`src/rtl/uart_pkg.sv`:
```
// Shared definitions for the UART register-port arbiter: bus widths, the
// timeout read pattern and the arbiter FSM state type.
package uart_pkg;

    localparam int REG_ADDR_W = 4;
    localparam int REG_DATA_W = 32;

    localparam logic [REG_DATA_W-1:0] TIMEOUT_RDATA = 32'hDEAD_BEEF;

    typedef enum logic [1:0] {
        IDLE,
        BUSY,
        RESP
    } arb_state_t;

endpackage

```
`src/rtl/rr_arbiter.sv`:
```
// Combinational round-robin picker: the search starts one past the last
// grant and wraps, so the most recently served requester is tried last.
module rr_arbiter #(
    parameter int N     = 2,
    parameter int IDX_W = (N > 1) ? $clog2(N) : 1
) (
    input  logic [N-1:0]     req_i,
    input  logic [IDX_W-1:0] last_grant_i,
    output logic [N-1:0]     grant_o,
    output logic [IDX_W-1:0] grant_idx_o
);

    logic             found;
    int               cand;
    logic [IDX_W-1:0] cand_idx;

    always_comb begin
        // NOTE: every output gets a default before the search loop, so no path
        // through this block leaves a signal unassigned and infers a latch.
        grant_o     = '0;
        grant_idx_o = '0;
        found       = 1'b0;
        cand        = 0;
        cand_idx    = '0;
        for (int off = 1; off <= N; off++) begin
            cand     = (int'(last_grant_i) + off) % N;
            cand_idx = IDX_W'(cand);
            if (!found && req_i[cand_idx]) begin
                found             = 1'b1;
                grant_o[cand_idx] = 1'b1;
                grant_idx_o       = cand_idx;
            end
        end
    end

endmodule

```
`src/rtl/uart_reg_arbiter.sv`:
```
// Shares the UART controller register port between NUM_REQ requesters with
// round-robin grants, one access at a time, and a watchdog for lost acks.
module uart_reg_arbiter
    import uart_pkg::*;
#(
    parameter int NUM_REQ        = 2,
    parameter int TIMEOUT_CYCLES = 16
) (
    input  logic                         clk,
    input  logic                         reset_n,
    input  logic [NUM_REQ-1:0]           req_valid,
    input  logic [NUM_REQ-1:0]           req_write,
    input  logic [NUM_REQ*REG_ADDR_W-1:0] req_addr,
    input  logic [NUM_REQ*REG_DATA_W-1:0] req_wdata,
    output logic [NUM_REQ-1:0]           req_ready,
    output logic [NUM_REQ-1:0]           resp_valid,
    output logic [REG_DATA_W-1:0]        resp_rdata,
    output logic                         resp_error,
    output logic                         reg_write,
    output logic                         reg_read,
    output logic [REG_ADDR_W-1:0]        reg_addr,
    output logic [REG_DATA_W-1:0]        reg_wdata,
    input  logic [REG_DATA_W-1:0]        reg_rdata,
    input  logic                         reg_ready
);

    localparam int IDX_W = (NUM_REQ > 1) ? $clog2(NUM_REQ) : 1;
    localparam int CNT_W = (TIMEOUT_CYCLES > 0) ? $clog2(TIMEOUT_CYCLES + 1) : 1;

    localparam logic [CNT_W-1:0] CNT_LAST =
        CNT_W'((TIMEOUT_CYCLES > 0) ? TIMEOUT_CYCLES - 1 : 0);
    localparam logic [CNT_W-1:0] CNT_MAX = CNT_W'(TIMEOUT_CYCLES);

    arb_state_t              state_q;
    logic [IDX_W-1:0]        last_grant_q;
    logic [NUM_REQ-1:0]      grant_q;
    logic [CNT_W-1:0]        tmo_cnt_q;
    logic                    reg_write_q;
    logic                    reg_read_q;
    logic [REG_ADDR_W-1:0]   reg_addr_q;
    logic [REG_DATA_W-1:0]   reg_wdata_q;
    logic [NUM_REQ-1:0]      resp_valid_q;
    logic [REG_DATA_W-1:0]   resp_rdata_q;
    logic                    resp_error_q;

    logic [NUM_REQ-1:0]      win_oh_d;
    logic [IDX_W-1:0]        win_idx_d;
    logic                    tmo_hit;

    rr_arbiter #(
        .N     (NUM_REQ),
        .IDX_W (IDX_W)
    ) u_rr (
        .req_i        (req_valid),
        .last_grant_i (last_grant_q),
        .grant_o      (win_oh_d),
        .grant_idx_o  (win_idx_d)
    );

    assign tmo_hit = (TIMEOUT_CYCLES != 0) && (tmo_cnt_q == CNT_LAST);

    // NOTE: the grant is the only combinational output; gating it with reset_n
    // keeps it low while reset is asserted even if requesters are still valid.
    assign req_ready = (state_q == IDLE && reset_n) ? win_oh_d : '0;

    // NOTE: all state uses non-blocking assignments so every register samples
    // pre-edge values, independent of statement order within the block.
    always_ff @(posedge clk or negedge reset_n) begin
        if (!reset_n) begin
            state_q      <= IDLE;
            last_grant_q <= IDX_W'(NUM_REQ - 1);
            grant_q      <= '0;
            tmo_cnt_q    <= '0;
            reg_write_q  <= 1'b0;
            reg_read_q   <= 1'b0;
            reg_addr_q   <= '0;
            reg_wdata_q  <= '0;
            resp_valid_q <= '0;
            resp_rdata_q <= '0;
            resp_error_q <= 1'b0;
        end else begin
            case (state_q)
                IDLE: begin
                    if (|req_valid) begin
                        grant_q      <= win_oh_d;
                        last_grant_q <= win_idx_d;
                        tmo_cnt_q    <= '0;
                        reg_write_q  <= req_write[win_idx_d];
                        reg_read_q   <= !req_write[win_idx_d];
                        reg_addr_q   <= req_addr[win_idx_d*REG_ADDR_W +: REG_ADDR_W];
                        reg_wdata_q  <= req_wdata[win_idx_d*REG_DATA_W +: REG_DATA_W];
                        state_q      <= BUSY;
                    end
                end
                BUSY: begin
                    // An acknowledge in the same cycle as the limit still counts as success.
                    if (reg_ready) begin
                        resp_rdata_q <= reg_rdata;
                        resp_error_q <= 1'b0;
                        resp_valid_q <= grant_q;
                        reg_write_q  <= 1'b0;
                        reg_read_q   <= 1'b0;
                        state_q      <= RESP;
                    end else if (tmo_hit) begin
                        resp_rdata_q <= TIMEOUT_RDATA;
                        resp_error_q <= 1'b1;
                        resp_valid_q <= grant_q;
                        reg_write_q  <= 1'b0;
                        reg_read_q   <= 1'b0;
                        state_q      <= RESP;
                    end else if (tmo_cnt_q != CNT_MAX) begin
                        tmo_cnt_q <= tmo_cnt_q + 1'b1;
                    end
                end
                RESP: begin
                    resp_valid_q <= '0;
                    state_q      <= IDLE;
                end
                default: begin
                    state_q <= IDLE;
                end
            endcase
        end
    end

    assign reg_write  = reg_write_q;
    assign reg_read   = reg_read_q;
    assign reg_addr   = reg_addr_q;
    assign reg_wdata  = reg_wdata_q;
    assign resp_valid = resp_valid_q;
    assign resp_rdata = resp_rdata_q;
    assign resp_error = resp_error_q;

endmodule
```
`config.mk`:
```
export PLATFORM = asap7
export DESIGN_NAME = uart_reg_arbiter
export DESIGN_NICKNAME = d
export VERILOG_FILES = /design/src/rtl/uart_pkg.sv /design/src/rtl/rr_arbiter.sv /design/src/rtl/uart_reg_arbiter.sv
export SDC_FILE = /design/constraint.sdc
export NUM_CORES = 1
export LEC_CHECK = 0
export ABC_AREA = 1
export BUFFER_PORTS_ARGS = -buffer_cell BUFx2_ASAP7_75t_R
export CAP_MARGIN = 20
export CELL_PAD_IN_SITES_DETAIL_PLACEMENT = 0
export CELL_PAD_IN_SITES_GLOBAL_PLACEMENT = 2
export CORE_ASPECT_RATIO = 1.75
export CORE_MARGIN = 2.5
export CORE_UTILIZATION = 31
export CORNER = WC
export DETAILED_ROUTE_END_ITERATION = 16
export GPL_TIMING_DRIVEN = 0
export PLACE_DENSITY = 0.81
export SLEW_MARGIN = 20
export SYNTH_ARGS = -nofsm -noshare
export SYNTH_HDL_FRONTEND = slang
export SYNTH_HIERARCHICAL = 1
export SYNTH_MINIMUM_KEEP_SIZE = 0
export SYNTH_SLANG_ARGS = --single-unit
```
`constraint.sdc`:
```
# times in ps, capacitances in fF
create_clock -name clk -period 405 [get_ports clk]
set_input_delay 20.25 -clock clk [delete_from_list [all_inputs] [get_ports clk]]
set_output_delay 20.25 -clock clk [all_outputs]
set_load 2 [all_outputs]
```
# == Word-level counts from Yosys, hierarchy flattened ==
# Index checks and enable logic that the tools add are counted.
# classes
mux,38
reduce_logical,17
shifts,2
n_lt_le_gt_ge,5
eq_ne,9
n_bitwise,1
addsub,3
# op_table
cell,n
$mux 32,2
$shiftx 64x7->32,1
$mux 5,4
$mux 1,17
$mux 2,8
$pmux 5 s2,1
$pmux 2 s2,2
$reduce_and 2->1,4
$shiftx 8x4->4,1
$lt 1x2->1 const B,3
$ne 2x2->1 const B,3
$reduce_bool 2->1,3
$add 5x1->5 const B,1
$eq 5x4->1 const B,1
$ne 5x5->1 const B,1
$reduce_and 5->1,1
$logic_and 1x1->1,4
$pmux 1 s2,2
$ne 3x3->1 const B,1
$reduce_and 3->1,1
$add 1x1->1 const B,2
$demux 1 s1,2
$eq 2x1->1 const B,1
$eq 2x2->1 const B,1
6 further kinds,8
# totals
register_bits,83

# == Depth between registers and ports, before layout ==
# Gate-level depths: netlist (run 1).
# depth
depth_word,12
ltp_mapped,8

# == Modules after synthesis ==
# The synthesis (run 1) kept the hierarchy.
# by_module_without_submodules
module,n_inst,seq_area_each_um2,area_per_inst_um2,cells_per_inst
uart_reg_arbiter,1,31.464,65.041,501
rr_arbiter,1,0.000,0.467,6

# == Worst setup path before layout (run 1) ==
# Ideal clock, no wire load.
# synth_path
path_type,reg2reg
from,register last_grant_q
to,register reg_addr_q[1] (netlist: reg_addr[1])
slack_ps,35.3
path_stages_with_launch,9
n_path_buf,2
t_required_ps,370.3
setup_time_ps,34.7
t_arrival_ps,335.0
cell_sequence,DFFASRHQNx1 > INVx1 > AOI21x1 > BUFx3 > BUFx3 > NOR2x1 > AO21x1 > NOR2x1 > AO21x1
# synth_via
elab_chain_len,8
# synth_lines
item,line_no,text
"start, declared",uart_reg_arbiter.sv:35,logic [IDX_W-1:0] last_grant_q;
"start signal, assigned",uart_reg_arbiter.sv:71,last_grant_q <= IDX_W'(NUM_REQ - 1);
"start signal, assigned",uart_reg_arbiter.sv:86,last_grant_q <= win_idx_d;
$add 1x1->1,rr_arbiter.sv:26,cand = (int'(last_grant_i) + off) % N;
$mux 1 (implied by the code) (2 in series),rr_arbiter.sv:28,if (!found && req_i[cand_idx]) begin
$mux 1,rr_arbiter.sv:28,
$logic_not 1->1,rr_arbiter.sv:28,
$logic_and 1x1->1,rr_arbiter.sv:28,
$mux 1 *,rr_arbiter.sv:28,
named net win_idx_d,uart_reg_arbiter.sv:47,logic [IDX_W-1:0] win_idx_d;
$shiftx 8x4->4 *,uart_reg_arbiter.sv:90,reg_addr_q <= req_addr[win_idx_d*REG_ADDR_W +: REG_ADDR_W];
"end signal, assigned",uart_reg_arbiter.sv:90,
"end, declared",uart_reg_arbiter.sv:40,logic [REG_ADDR_W-1:0] reg_addr_q;
# The timed path passes the listed nets; every way through them passes the cells marked *. The select of a mux whose other input is x is not followed.
# A chain may end at the register's enable or synchronous reset.

# == Worst setup path after layout (run 1) ==
# layout_path
from,register tmo_cnt_q[0]
to,register resp_rdata_q[29] (netlist: resp_rdata[29])
# layout_via
elab_chain_len,3
# layout_lines
item,line_no,text
"start, declared",uart_reg_arbiter.sv:37,logic [CNT_W-1:0] tmo_cnt_q;
"start signal, assigned",uart_reg_arbiter.sv:112,tmo_cnt_q <= tmo_cnt_q + 1'b1;
$eq 5x4->1,uart_reg_arbiter.sv:60,assign tmo_hit = (TIMEOUT_CYCLES != 0) && (tmo_cnt_q == CNT_LAST);
$reduce_bool 2->1 (no line),--,
$reduce_and 2->1 (no line),--,
"end signal, assigned",uart_reg_arbiter.sv:98,resp_rdata_q <= reg_rdata;
"end, declared",uart_reg_arbiter.sv:43,logic [REG_DATA_W-1:0] resp_rdata_q;
# Every way passes these cells.

==> tab_implementation.tex, run 1 <==
\begin{tabular}{lr}
\hline
Metric & Value \\
\hline
\multicolumn{2}{l}{\textbf{Route}} \\
Final antenna-violating net count & 0 \\
Wire length on M2 & 788 um \\
Wire length on M3 & 869 um \\
M4 WL post-DR & 338 um \\
DR WL/cell & 1.84 um \\
Number of design-rule violations left by the first detailed-router iteration & 66 \\
Vias per std cell & 5.21 \\
Max Used Layer & M5 \\
Total vias in the final route & 5808 \\
Number of search-and-repair iterations in the first detailed-routing pass & 4 \\
Overall routed net length & 2050 um \\
Post-detailed-route DRC marker count & 0 \\
\multicolumn{2}{l}{\textbf{Setup path}} \\
Data arrival, critical path & 457 ps \\
Source of the critical timing path & tmo\_cnt\_q[0] \\
Source of the worst register-to-register timing path & tmo\_cnt\_q[0] \\
Length in cells of the worst reg-to-reg path & 6 \\
Worst reg2reg setup slack & 14 ps \\
Critical Setup Path Class & reg2reg \\
Endpoint of the worst-slack reg-to-reg timing path & resp\_rdata[29] \\
Startpoint class of the critical path & flop \\
CP Capture Point & resp\_rdata[29] \\
CP Capture Type & flop \\
Required time of the worst setup path & 471 ps \\
Critical path fanouts, max & 10 \\
\multicolumn{2}{l}{\textbf{Timing}} \\
Maximum achievable frequency & 2560 MHz \\
Share of the clock period used by the worst path & $\sim$96\% \\
Setup TNS & 0 ps \\
Worst-case headroom to the max-slew limit & 54.6\% \\
RSZ-0062 raised after global routing & false \\
Total setup violations reported at the end of the flow & 0 \\
Worst Skew & $\sim$10 ps \\
Slew at the pin closest to its max-slew limit & 145 ps \\
Minimum period implied by the final worst setup slack & 391 ps \\
Count of final hold-check violations & 0 \\
Max-slew violations & 0 \\
\multicolumn{2}{l}{\textbf{Placed design}} \\
HPWL reported at the end of detailed placement & 1640 um \\
Port bufs & about 180 \\
GPL Wtd Cong & 0.549 \\
\multicolumn{2}{l}{\textbf{Clocking}} \\
Number of sinks on the clock net & 83 \\
Clock latency on the worst-skew pair & 97 ps \\
CTS buffer count & 9 \\
Maximum buffer depth of the clock tree & 2 \\
Post-CTS clock slew at the launch and capture registers of the worst setup and hold paths & $\sim$35 ps \\
H-tree depth & 3 \\
Clock tree from TritonCTS & done \\
CTS root buffer & BUFx4\_ASAP7\_75t\_R \\
\multicolumn{2}{l}{\textbf{Pwr}} \\
Internal Power & 650 uW \\
Ratio of total power to cell area & 10300 nW/um\^{}2 \\
Proportion of total power due to net switching & 38.8\% \\
Share of total power in sequential cells & about a third \\
Worst vdd rail ir drop & 4130 uV \\
Switching component of the power & 413 uW \\
P\_leak & 0.997 uW \\
Power share of the clock group & 12.1\% \\
Power share of the combinational group & 53.3\% \\
\multicolumn{2}{l}{\textbf{Global routing}} \\
GR Overflow Total & 0 \\
Total routing usage reported by global routing & 6.35\% \\
Number of global-route vias before repair & between 5000 and 6000 \\
Wire length of the first global-routing pass & 3170 um \\
Maximum number of pins on one net before global-route repair & 36 \\
\multicolumn{2}{l}{\textbf{Layout}} \\
Antenna diodes & 0 \\
Share of final-layout standard cells stronger than drive strength 1 & 44.5\% \\
Final core occ & 49.9\% \\
Total number of nets in the final design & 1081 \\
Area growth, synth to finish & 57.1\% \\
\multicolumn{2}{l}{\textbf{Synth}} \\
Total standard cell area after synthesis & 65.5 um\^{}2 \\
Seq/Total Area, Yosys & 48.0\% \\
Synth top area share & approximately half \\
Post-Syn Instances & $\sim$510 \\
Top area cells in the synthesized netlist & DFFASRHQNx1\_ASAP7\_75t\_R 48\%, AO21x1\_ASAP7\_75t\_R 11\%, NOR2x1\_ASAP7\_75t\_R 11\% \\
Cell with the most instances after synthesis & INVx1\_ASAP7\_75t\_R \\
Mapped Avg Cell Area & 0.129 um\^{}2 \\
Ys Warns & 33 \\
Most area-hungry cell type in the Yosys netlist & DFFASRHQNx1\_ASAP7\_75t\_R \\
Top\_reg\_cell synth & DFFASRHQNx1\_ASAP7\_75t\_R \\
Number of distinct standard cells referenced by the synthesized netlist & 25 \\
Synthesis-stage register bit count & 83 \\
Proportion of synthesized flip-flops having asynchronous set or reset & 100\% \\
Most frequent cells after synthesis & 145 x INVx1\_ASAP7\_75t\_R, 83 x DFFASRHQNx1\_ASAP7\_75t\_R, 82 x AO21x1\_ASAP7\_75t\_R, 80 x NOR2x1\_ASAP7\_75t\_R, 24 x AOI22x1\_ASAP7\_75t\_R \\
\multicolumn{2}{l}{\textbf{Floorplanning}} \\
Top-Level Pins & between 150 and 200 \\
Y dimension of the die & 24.2 um \\
Core Box Area & 206 um\^{}2 \\
Horizontal die dimension & 16.0 um \\
Overall die area & just under 400 um\^{}2 \\
Total number of placement rows & 70 \\
Initial cell density of the core & 31.8\% \\
\multicolumn{2}{l}{\textbf{Hold path}} \\
Path class of the lowest-slack min-delay path & in2reg \\
\multicolumn{2}{l}{\textbf{Status}} \\
Result of the run & finished clean \\
\multicolumn{2}{l}{\textbf{Run}} \\
Max-cap violations & 0 \\
\hline
\end{tabular}
metrics by stage:
step | setup slack (ps) | total power (uW) | hold slack (ps) | instances | instance area, um^2
floorplan | 35.3 | 741 | -22.6 | 589 | 69.1
global placement | -51.2 | 909 | 53.3 | 913 | 86.6
detailed placement | -13.8 | 915 | 34.6 | 915 | 87.3
CTS | 1.79 | 1070 | 0.0312 | 1102 | 102
global route | 0.483 | 1120 | 0.393 | 1115 | 103
finish | 14.4 | 1060 | 2.79 | 1115 | 103
cell families (layout without fill, tap and decap cells):
group           after synthesis  after routing  synth area share [%]
compound gates              134            134                  21.3
other cells                   1             83                0.0668
simple gates                111            111                  15.8
buf+inv                     178            564                  14.9
flops                        83             83                  48.0
what timing repair did:
item,CTS,global route
resized for setup,4,2
hold buffers,170,6
endpoints found under the setup margin,20,52
pin swaps,0,2
hold endpoints to repair,122,6
setup buffers,1,7
cloned,0,0
sequential cells by signal, summed over array words and instances (netlist names):
register      count
grant_q           2
last_grant_q      1
reg_addr          4
reg_read          1
reg_wdata        32
reg_write         1
resp_error        1
resp_rdata       32
resp_valid        2
state_q           2
tmo_cnt_q         5
critical path, stage by stage, from the launching register on:
cell                     delay, ps
DFFASRHQNx1_ASAP7_75t_R        117
NOR2x2_ASAP7_75t_R              49
NAND2x2_ASAP7_75t_R             30
OAI21x1_ASAP7_75t_R             28
NAND2x2_ASAP7_75t_R             58
BUFx12f_ASAP7_75t_R             47
AO21x2_ASAP7_75t_R              31
cell type report:
| type | instances | area (um^2) |
|---|---|---|
| Tie cell | 83 | 3.63 |
| Sequential cell | 83 | 31.5 |
| Fill cell | 1066 | 103 |
| Clock buffer | 14 | 1.75 |
| Tap cell | 140 | 4.08 |
| Buffer | 26 | 3.12 |
| Inverter | 152 | 6.77 |
| Clock inverter | 2 | 0.175 |
| Timing Repair Buffer | 370 | 27.7 |
| Multi-Input combinational cell | 245 | 24.2 |
worst min-delay path by stage:
stage	end	cells past startpoint	start	slack [ps]
after CTS	resp_rdata[0]	5	reg_rdata[0]	0.03
after global routing	resp_rdata[27]	5	reg_rdata[27]	0.4
final	resp_rdata[27]	5	reg_rdata[27]	3
after detailed placement	resp_rdata[1]	1	reset_n	35
after global placement	resp_rdata[11]	3	reg_rdata[11]	53
after floorplan	last_grant_q	0	reset_n	-23
power by group through the flow:
stage | combinational [uW] | clock, uW | sequential, uW
final | 567 | 128 | 368
after global routing | 606 | 138 | 373
after CTS | 573 | 132 | 369
after detailed placement | 538 | 0 | 377
after global placement | 534 | 0 | 376
after floorplan | 371 | 0 | 370
per-layer routing:
layer  global-route usage [%]  vias to the layer above
M7                          0                        -
M6                          0                        0
M2                       13.0                     3057
M4                       5.26                       37
M1                          -                     2361
M5                       1.59                        0
M3                       11.5                      353
cell usage in the layout, fill, tap and decap left out, drive strengths merged:
cell         n
AND2         2
AND3        10
AO21        86
AOI21        6
AOI211       1
AOI22       24
BUF        410
DFFASRHQN   83
INV        154
NAND2       12
NAND3        2
NOR2        83
OA21         1
OAI21       16
OR3          2
TIEHI       83
Note: power is estimated with default switching activity, not from simulation.
==> inputs of run 2 (changes only) <==
--- a/config.mk
+++ b/config.mk
@@ -12,14 +12,12 @@
 export CELL_PAD_IN_SITES_GLOBAL_PLACEMENT = 2
 export CORE_ASPECT_RATIO = 1.75
 export CORE_MARGIN = 2.5
-export CORE_UTILIZATION = 31
+export CORE_UTILIZATION = 32
 export CORNER = WC
 export DETAILED_ROUTE_END_ITERATION = 16
 export GPL_TIMING_DRIVEN = 0
-export PLACE_DENSITY = 0.81
+export PLACE_DENSITY = 0.82
 export SLEW_MARGIN = 20
 export SYNTH_ARGS = -nofsm -noshare
 export SYNTH_HDL_FRONTEND = slang
-export SYNTH_HIERARCHICAL = 1
-export SYNTH_MINIMUM_KEEP_SIZE = 0
 export SYNTH_SLANG_ARGS = --single-unit
==> tab_implementation.tex, run 2 <==
\begin{tabular}{lr}
\hline
Metric & Value \\
\hline
\multicolumn{2}{l}{\textbf{Status}} \\
Result of the run & finished clean (unchanged) \\
\multicolumn{2}{l}{\textbf{Setup path}} \\
Critical Setup Path Class & reg2reg (unchanged) \\
Critical-path cell with the highest stage delay & DFFASRHQNx1\_ASAP7\_75t\_R (unchanged) \\
Cells along the critical path & NOR2x2 -> NAND2x2 -> OAI21x1 -> NAND2x2 -> BUFx2 -> AO21x1 (was NOR2x2 -> NAND2x2 -> OAI21x1 -> NAND2x2 -> BUFx12f -> AO21x2) \\
Cell repeated most along the worst path & NAND2x2\_ASAP7\_75t\_R (unchanged) \\
Data arrival, critical path & 461 ps (was 457 ps) \\
Critical path fanouts, max & 7 (was 10) \\
Required time of the worst setup path & 474 ps (was 471 ps) \\
CP peak stage delay & 116 ps (was 117 ps) \\
CP Capture Type & flop (unchanged) \\
Startpoint class of the critical path & flop (unchanged) \\
\multicolumn{2}{l}{\textbf{Clocking}} \\
Clock latency on the worst-skew pair & 95 ps (was 97 ps) \\
Clock tree from TritonCTS & done (unchanged) \\
Number of sinks on the clock net & 83 (unchanged) \\
CTS root buffer & BUFx4\_ASAP7\_75t\_R (unchanged) \\
CTS buffer count & 9 (unchanged) \\
Post-CTS clock slew at the launch and capture registers of the worst setup and hold paths & 40 ps (was 35 ps) \\
H-tree depth & 3 (unchanged) \\
Maximum buffer depth of the clock tree & 2 (unchanged) \\
\multicolumn{2}{l}{\textbf{Placed design}} \\
HPWL reported at the end of detailed placement & 1620 um (was 1640 um) \\
Area post-placement & 85.0 um\^{}2 (was 87.3 um\^{}2) \\
Port bufs & 184 (unchanged) \\
GPL Wtd Cong & 0.548 (was 0.549) \\
\multicolumn{2}{l}{\textbf{Floorplanning}} \\
Total number of placement rows & 68 (was 70) \\
Top-Level Pins & 186 (unchanged) \\
Initial cell density of the core & 32.6\% (was 31.8\%) \\
Overall die area & 369 um\^{}2 (was 387 um\^{}2) \\
Horizontal die dimension & 15.6 um (was 16.0 um) \\
Y dimension of the die & 23.6 um (was 24.2 um) \\
Core Box Area & 194 um\^{}2 (was 206 um\^{}2) \\
\multicolumn{2}{l}{\textbf{Hold path}} \\
Path class of the lowest-slack min-delay path & in2reg (unchanged) \\
\multicolumn{2}{l}{\textbf{Pwr}} \\
Power share of the combinational group & 54.2\% (was 53.3\%) \\
Proportion of total power due to net switching & 41.0\% (was 38.8\%) \\
Internal Power & 649 uW (was 650 uW) \\
Switching component of the power & 453 uW (was 413 uW) \\
Power share of the clock group & 10.7\% (was 12.1\%) \\
Ratio of total power to cell area & 10300 nW/um\^{}2 (about the same) \\
P\_leak & 1.04 uW (was 0.997 uW) \\
Share of total power in sequential cells & 35.1\% (was 34.6\%) \\
Worst vdd rail ir drop & 4140 uV (was 4130 uV) \\
\multicolumn{2}{l}{\textbf{Synth}} \\
Seq/Total Area, Yosys & 49.6\% (was 48.0\%) \\
Number of distinct standard cells referenced by the synthesized netlist & 25 (unchanged) \\
Mapped Avg Cell Area & 0.147 um\^{}2 (was 0.129 um\^{}2) \\
Proportion of synthesized flip-flops having asynchronous set or reset & 100\% (unchanged) \\
Most area-hungry cell type in the Yosys netlist & DFFASRHQNx1\_ASAP7\_75t\_R (unchanged) \\
Most frequent cells after synthesis & 112 x INVx1\_ASAP7\_75t\_R, 83 x DFFASRHQNx1\_ASAP7\_75t\_R, 54 x OAI21x1\_ASAP7\_75t\_R, 41 x NOR2x1\_ASAP7\_75t\_R, 36 x OAI22x1\_ASAP7\_75t\_R (was 145 x INVx1\_ASAP7\_75t\_R, 83 x DFFASRHQNx1\_ASAP7\_75t\_R, 82 x AO21x1\_ASAP7\_75t\_R, 80 x NOR2x1\_ASAP7\_75t\_R, 24 x AOI22x1\_ASAP7\_75t\_R) \\
Top area cells in the synthesized netlist & DFFASRHQNx1\_ASAP7\_75t\_R 50\%, OAI21x1\_ASAP7\_75t\_R 9.9\%, OAI22x1\_ASAP7\_75t\_R 8.3\% (was DFFASRHQNx1\_ASAP7\_75t\_R 48\%, AO21x1\_ASAP7\_75t\_R 11\%, NOR2x1\_ASAP7\_75t\_R 11\%) \\
Ys Warns & 1 (was 33) \\
Synthesis-stage register bit count & 83 (unchanged) \\
Post-Syn Instances & 432 (was 507) \\
Cell with the most instances after synthesis & INVx1\_ASAP7\_75t\_R (unchanged) \\
Total standard cell area after synthesis & 63.4 um\^{}2 (was 65.5 um\^{}2) \\
Top\_reg\_cell synth & DFFASRHQNx1\_ASAP7\_75t\_R (unchanged) \\
Synth top area share & 49.6\% (was 48.0\%) \\
\multicolumn{2}{l}{\textbf{Layout}} \\
Share of final-layout standard cells stronger than drive strength 1 & 52.7\% (was 44.5\%) \\
Most common library cell in the layout ignoring fill and taps & BUFx2\_ASAP7\_75t\_R (unchanged) \\
Total number of nets in the final design & 1103 (was 1081) \\
Number of inserted filler cells in the final layout & 1046 (was 1066) \\
Area of the multi-input gates & 24.1 um\^{}2 (was 24.2 um\^{}2) \\
Most frequent cells in the layout & 467 x BUFx2\_ASAP7\_75t\_R, 112 x INVx1\_ASAP7\_75t\_R, 83 x DFFASRHQNx1\_ASAP7\_75t\_R, 83 x TIEHIx1\_ASAP7\_75t\_R, 54 x OAI21x1\_ASAP7\_75t\_R (was 372 x BUFx2\_ASAP7\_75t\_R, 145 x INVx1\_ASAP7\_75t\_R, 83 x DFFASRHQNx1\_ASAP7\_75t\_R, 83 x TIEHIx1\_ASAP7\_75t\_R, 82 x AO21x1\_ASAP7\_75t\_R) \\
Antenna diodes & 0 (unchanged) \\
Sequential cell area & 31.5 um\^{}2 (unchanged) \\
Final cell area excluding filler cells & 107 um\^{}2 (was 103 um\^{}2) \\
Area growth, synth to finish & 69.4\% (was 57.1\%) \\
\multicolumn{2}{l}{\textbf{Timing}} \\
RSZ-0062 raised after global routing & true (was false) \\
Maximum achievable frequency & 2550 MHz (was 2560 MHz) \\
Worst-case headroom to the max-slew limit & 53.5\% (was 54.6\%) \\
Slew at the pin closest to its max-slew limit & 149 ps (was 145 ps) \\
Count of final hold-check violations & 0 (unchanged) \\
Max-slew violations & 0 (unchanged) \\
Share of the clock period used by the worst path & 96.9\% (was 96.5\%) \\
Worst Skew & 6.61 ps (was 10.0 ps) \\
Total setup violations reported at the end of the flow & 0 (unchanged) \\
Worst Hold Margin & 5.51 ps (was 2.79 ps) \\
Minimum period implied by the final worst setup slack & 392 ps (was 391 ps) \\
\multicolumn{2}{l}{\textbf{Route}} \\
Number of design-rule violations left by the first detailed-router iteration & 107 (was 66) \\
Post-detailed-route DRC marker count & 0 (unchanged) \\
Number of search-and-repair iterations in the first detailed-routing pass & 3 (was 4) \\
Vias per std cell & 5.39 (was 5.21) \\
M4 WL post-DR & 169 um (was 338 um) \\
Overall routed net length & 2160 um (was 2050 um) \\
Total vias in the final route & 6111 (was 5808) \\
Final antenna-violating net count & 0 (unchanged) \\
Max Used Layer & M5 (unchanged) \\
DR WL/cell & 1.91 um (was 1.84 um) \\
Wire length on M3 & 1110 um (was 869 um) \\
Wire length on M2 & 659 um (was 788 um) \\
\multicolumn{2}{l}{\textbf{Global routing}} \\
Number of global-route vias before repair & 5704 (was 5748) \\
Maximum number of pins on one net before global-route repair & 38 (was 36) \\
Total routing usage reported by global routing & 6.69\% (was 6.35\%) \\
Wire length of the first global-routing pass & 3110 um (was 3170 um) \\
GR Overflow Total & 0 (unchanged) \\
\multicolumn{2}{l}{\textbf{Run}} \\
Max-cap violations & 0 (unchanged) \\
\hline
\end{tabular}
[run 2: changes by cell type after synthesis, moves of 4 or more]
| cell | change |
|---|---|
| AO21x1_ASAP7_75t_R | -74 |
| NOR2x1_ASAP7_75t_R | -39 |
| OAI21x1_ASAP7_75t_R | +38 |
| OAI22x1_ASAP7_75t_R | +36 |
| INVx1_ASAP7_75t_R | -33 |
| INVx2_ASAP7_75t_R | -6 |
| BUFx6f_ASAP7_75t_R | +5 |
| NAND2x1_ASAP7_75t_R | +5 |
| BUFx2_ASAP7_75t_R | -4 |
[run 2: power groups by stage]
stage          Clock (uW)  Combinational, uW  Sequential [uW]
4_1_cts               121                575              388
3_3_place_gp            0                515              395
3_5_place_dp            0                520              396
5_1_grt               127                632              393
6_report              118                598              387
2_1_floorplan           0                355              387
[run 2: worst max-delay path: cells and delay by family, from the launching register on]
family          cells  cell delay, ps
compound gates      2              58
flops               1             116
buf+inv             1              52
simple gates        3             137
[run 2: metal layers]
layer / track usage (%) / up-vias
M7: 0 / -
M6: 0 / 0
M5: 4.93 / 0
M4: 2.56 / 141
M3: 13.8 / 315
M2: 11.4 / 3250
M1: - / 2405
[run 2: cell type report]
class                      count  share of cell area [%]
inverter                     114                    4.70
clock buffer                  11                    1.18
tie                           83                    3.38
clock inverter                 5                   0.407
timing repair buffer         467                    32.2
sequential                    83                    29.3
buffer                        25                    2.64
tap                          136                    3.69
multi-input combinational    209                    22.5
[run 2: final timing paths]
path | from | endpoint | slack, ps | depth (start not counted)
worst max-delay path | tmo_cnt_q[0] | resp_rdata[4] | 13 | 6
worst min-delay path | req_addr[7] | reg_addr[3] | 6 | 5
worst max register to register | tmo_cnt_q[0] | resp_rdata[4] | 13 | 6
worst min register to register | reg_write | reg_write | 81 | 1
max in group asynchronous | reset_n | last_grant_q | 249 | 5
min in group asynchronous | reset_n | resp_rdata[15] | 11 | 4
[run 2: logic make-up after synthesis]
kind of cell / count (synthesis) / share of synthesized area, %
simple gates: 77 / 11.5
other cells: 1 / 0.0690
compound gates: 132 / 26.5
buf+inv: 139 / 12.3
flops: 83 / 49.6
[run 2: what timing repair did]
item                       4_1_cts  5_1_grt
setup buffers                    4        9
pin swaps                        3        3
hold buffers                   172       96
setup endpoints to repair        6       31
gates resized for setup          3        1
hold endpoints to repair       154       44
[run 2: per-stage QoR]
step | setup TNS (ps) | instances | utilization, % | power (uW) | setup slack (ps)
after floorplan | 0 | 514 | - | 743 | 41.0
after global placement | -107 | 834 | 43.4 | 910 | -55.8
after detailed placement | 0 | 836 | 43.8 | 917 | 2.26
after CTS | 0 | 1028 | 51.3 | 1080 | 0.498
after global routing | -0.843 | 1133 | 55.2 | 1150 | -0.639
final | 0 | 1133 | 55.2 | 1100 | 12.6
==> inputs of run 3 (changes only) <==
--- a/config.mk
+++ b/config.mk
@@ -15,7 +15,6 @@
 export CORE_UTILIZATION = 32
 export CORNER = WC
 export DETAILED_ROUTE_END_ITERATION = 16
-export GPL_TIMING_DRIVEN = 0
 export PLACE_DENSITY = 0.82
 export SLEW_MARGIN = 20
 export SYNTH_ARGS = -nofsm -noshare
==> tab_implementation.tex, run 3 (same netlist as run 2, synthesis figures left out) <==
\begin{tabular}{lr}
\hline
Metric & Value \\
\hline
\multicolumn{2}{l}{\textbf{Status}} \\
Result of the run & finished clean (unchanged) \\
\multicolumn{2}{l}{\textbf{Clocking}} \\
Post-CTS clock slew at the launch and capture registers of the worst setup and hold paths & 40 ps (about the same) \\
CTS buffer count & 9 (unchanged) \\
Clock latency on the worst-skew pair & 95 ps (about the same) \\
Number of sinks on the clock net & 83 (unchanged) \\
Clock tree from TritonCTS & done (unchanged) \\
H-tree depth & 3 (unchanged) \\
CTS root buffer & BUFx4\_ASAP7\_75t\_R (unchanged) \\
Maximum buffer depth of the clock tree & 2 (unchanged) \\
\multicolumn{2}{l}{\textbf{Layout}} \\
Share of final-layout standard cells stronger than drive strength 1 & 52.0\% (was 52.7\%) \\
Most frequent cells in the layout & 457 x BUFx2\_ASAP7\_75t\_R, 112 x INVx1\_ASAP7\_75t\_R, 83 x DFFASRHQNx1\_ASAP7\_75t\_R, 83 x TIEHIx1\_ASAP7\_75t\_R, 54 x OAI21x1\_ASAP7\_75t\_R (was 467 x BUFx2\_ASAP7\_75t\_R, 112 x INVx1\_ASAP7\_75t\_R, 83 x DFFASRHQNx1\_ASAP7\_75t\_R, 83 x TIEHIx1\_ASAP7\_75t\_R, 54 x OAI21x1\_ASAP7\_75t\_R) \\
Number of inserted filler cells in the final layout & 1059 (was 1046) \\
Number of standard cells in the layout, taps in and fillers out & 1116 (was 1133) \\
Antenna diodes & 0 (unchanged) \\
Area growth, synth to finish & 67.4\% (was 69.4\%) \\
Most common library cell in the layout ignoring fill and taps & BUFx2\_ASAP7\_75t\_R (unchanged) \\
Total number of nets in the final design & 1086 (was 1103) \\
\multicolumn{2}{l}{\textbf{Placed design}} \\
Port bufs & 185 (was 184) \\
GPL Wtd Cong & 0.541 (was 0.548) \\
Number of placed instances with taps included & 833 (was 836) \\
HPWL reported at the end of detailed placement & 1610 um (was 1620 um) \\
Setup slack at placement & 27.3 ps (was 2.26 ps) \\
\multicolumn{2}{l}{\textbf{Route}} \\
Total vias in the final route & 5994 (was 6111) \\
Number of design-rule violations left by the first detailed-router iteration & 129 (was 107) \\
Final antenna-violating net count & 0 (unchanged) \\
M4 WL post-DR & 172 um (was 169 um) \\
DR WL/cell & 1.89 um (was 1.91 um) \\
Overall routed net length & 2110 um (was 2160 um) \\
Wire length on M3 & 1070 um (was 1110 um) \\
Post-detailed-route DRC marker count & 0 (unchanged) \\
Wire length on M2 & 629 um (was 659 um) \\
Vias per std cell & 5.37 (was 5.39) \\
Number of search-and-repair iterations in the first detailed-routing pass & 3 (unchanged) \\
\multicolumn{2}{l}{\textbf{Pwr}} \\
P\_leak & 1.02 uW (was 1.04 uW) \\
Worst vdd rail ir drop & 3690 uV (was 4140 uV) \\
Switching component of the power & 443 uW (was 453 uW) \\
Proportion of total power due to net switching & 40.6\% (was 41.0\%) \\
Power share of the combinational group & 53.5\% (was 54.2\%) \\
Ratio of total power to cell area & 10300 nW/um\^{}2 (about the same) \\
Overall Power & 1090 uW (was 1100 uW) \\
Share of total power in sequential cells & 35.5\% (was 35.1\%) \\
Internal Power & 648 uW (was 649 uW) \\
Power share of the clock group & 11.0\% (was 10.7\%) \\
\multicolumn{2}{l}{\textbf{Setup path}} \\
Data arrival, critical path & 378 ps (was 461 ps) \\
Startpoint class of the critical path & flop (unchanged) \\
Critical path fanouts, max & 31 (was 7) \\
Critical Setup Path Class & reg2out (was reg2reg) \\
Source of the critical timing path & last\_grant\_q (was tmo\_cnt\_q[0]) \\
Source of the worst register-to-register timing path & state\_q[0] (was tmo\_cnt\_q[0]) \\
CP Capture Type & output pin (was flop) \\
Required time of the worst setup path & 385 ps (was 474 ps) \\
Endpoint of the worst-slack reg-to-reg timing path & reg\_wdata[30] (was resp\_rdata[4]) \\
Worst reg2reg setup slack & 16 ps (was 13 ps) \\
Length in cells of the worst reg-to-reg path & 8 (was 6) \\
\multicolumn{2}{l}{\textbf{Global routing}} \\
Total routing usage reported by global routing & 6.65\% (was 6.69\%) \\
Global Route M3 Usage & 13.9\% (was 13.8\%) \\
M2 track demand over resource & 10.9\% (was 11.4\%) \\
Maximum number of pins on one net before global-route repair & 39 (was 38) \\
GR Overflow Total & 0 (unchanged) \\
Number of global-route vias before repair & 5775 (was 5704) \\
M4 GRT Util & 2.65\% (was 2.56\%) \\
Gr busiest metal & M3 (unchanged) \\
Wire length of the first global-routing pass & 3080 um (was 3110 um) \\
\multicolumn{2}{l}{\textbf{Timing}} \\
RSZ-0062 raised after global routing & true (unchanged) \\
Minimum period implied by the final worst setup slack & 399 ps (was 392 ps) \\
Total setup violations reported at the end of the flow & 0 (unchanged) \\
Share of the clock period used by the worst path & 98.4\% (was 96.9\%) \\
Max-slew violations & 0 (unchanged) \\
Worst Hold Margin & 6.38 ps (was 5.51 ps) \\
Worst-case headroom to the max-slew limit & 44.4\% (was 53.5\%) \\
Count of final hold-check violations & 0 (unchanged) \\
Maximum achievable frequency & 2510 MHz (was 2550 MHz) \\
Setup TNS & 0 ps (unchanged) \\
Worst setup slack after layout & 6.33 ps (was 12.6 ps) \\
Worst Skew & 7.64 ps (was 6.61 ps) \\
Slew at the pin closest to its max-slew limit & 178 ps (was 149 ps) \\
\multicolumn{2}{l}{\textbf{Floorplanning}} \\
Core Box Area & 194 um\^{}2 (unchanged) \\
Y dimension of the die & 23.6 um (unchanged) \\
Overall die area & 369 um\^{}2 (unchanged) \\
Total number of placement rows & 68 (unchanged) \\
Horizontal die dimension & 15.6 um (unchanged) \\
Top-Level Pins & 186 (unchanged) \\
Initial cell density of the core & 32.6\% (unchanged) \\
\multicolumn{2}{l}{\textbf{Hold path}} \\
Hold wc startpoint & req\_wdata[16] (was req\_addr[7]) \\
Hold-critical path depth & 5 (unchanged) \\
Hold endpoint & reg\_wdata[16] (was reg\_addr[3]) \\
Path class of the lowest-slack min-delay path & in2reg (unchanged) \\
\multicolumn{2}{l}{\textbf{Run}} \\
Max-cap violations & 0 (unchanged) \\
\hline
\end{tabular}
## run 3: cell types whose count changed in the layout (fill, tap and decap cells not counted), sizes merged
cell and change:
INV -2, BUF -15
## run 3: power by group through the flow
| stage | Clock [uW] | Combinational, uW | Sequential [uW] |
|---|---|---|---|
| final | 120 | 584 | 388 |
| after global routing | 129 | 618 | 394 |
| after CTS | 123 | 566 | 388 |
| after detailed placement | 0 | 513 | 395 |
| after global placement | 0 | 508 | 394 |
| after floorplan | 0 | 355 | 387 |
## run 3: cell type report
class,count,area [um^2],share of cell area (%)
Inverter,114,5.04,4.75
Tap cell,136,3.97,3.74
Clock buffer,13,1.52,1.43
Timing Repair Buffer,475,36.1,34.0
Tie cell,83,3.63,3.42
Multi-Input combinational cell,209,24.2,22.8
Sequential cell,83,31.5,29.7
Clock inverter,3,0.248,0.234
## run 3: how the worst max path moves through the flow
stage | end | slack, ps | cells after the start
6_report | req_ready[1] | 6 | 4
5_1_grt | req_ready[1] | -13 | 4
4_1_cts | reg_wdata[30] | 5 | 7
3_5_place_dp | tmo_cnt_q[0] | 27 | 6
3_3_place_gp | tmo_cnt_q[0] | 27 | 7
2_1_floorplan | resp_rdata[17] | 41 | 6
## run 3: repair_timing
item,4_1_cts,5_1_grt
hold buffers,173,83
endpoints found under the setup margin,1,13
pin swaps,2,2
setup buffers,6,5
gates resized for setup,8,7
hold endpoints to repair,91,43
## run 3: metal layers
layer  share of wire (%)  vias up
M7                     0        -
M6                     0        0
M5                    11        0
M4                   8.2      137
M3                    51      306
M2                    30     3180
M1                     -     2371
## run 3: worst max-delay path, cell delays in order (launching register included)
cell and delay [ps]:
DFFASRHQNx1_ASAP7_75t_R 95, OA21x2_ASAP7_75t_R 50, BUFx16f_ASAP7_75t_R 42, AND3x1_ASAP7_75t_R 48, BUFx2_ASAP7_75t_R 34
## run 3: per-stage QoR
| stage | util (%) | cell area (um^2) |
|---|---|---|
| floorplan | - | 67.0 |
| global placement | 43.2 | 84.0 |
| detailed placement | 43.2 | 84.0 |
| CTS | 51.0 | 99.1 |
| global route | 54.6 | 106 |
| finish | 54.6 | 106 |
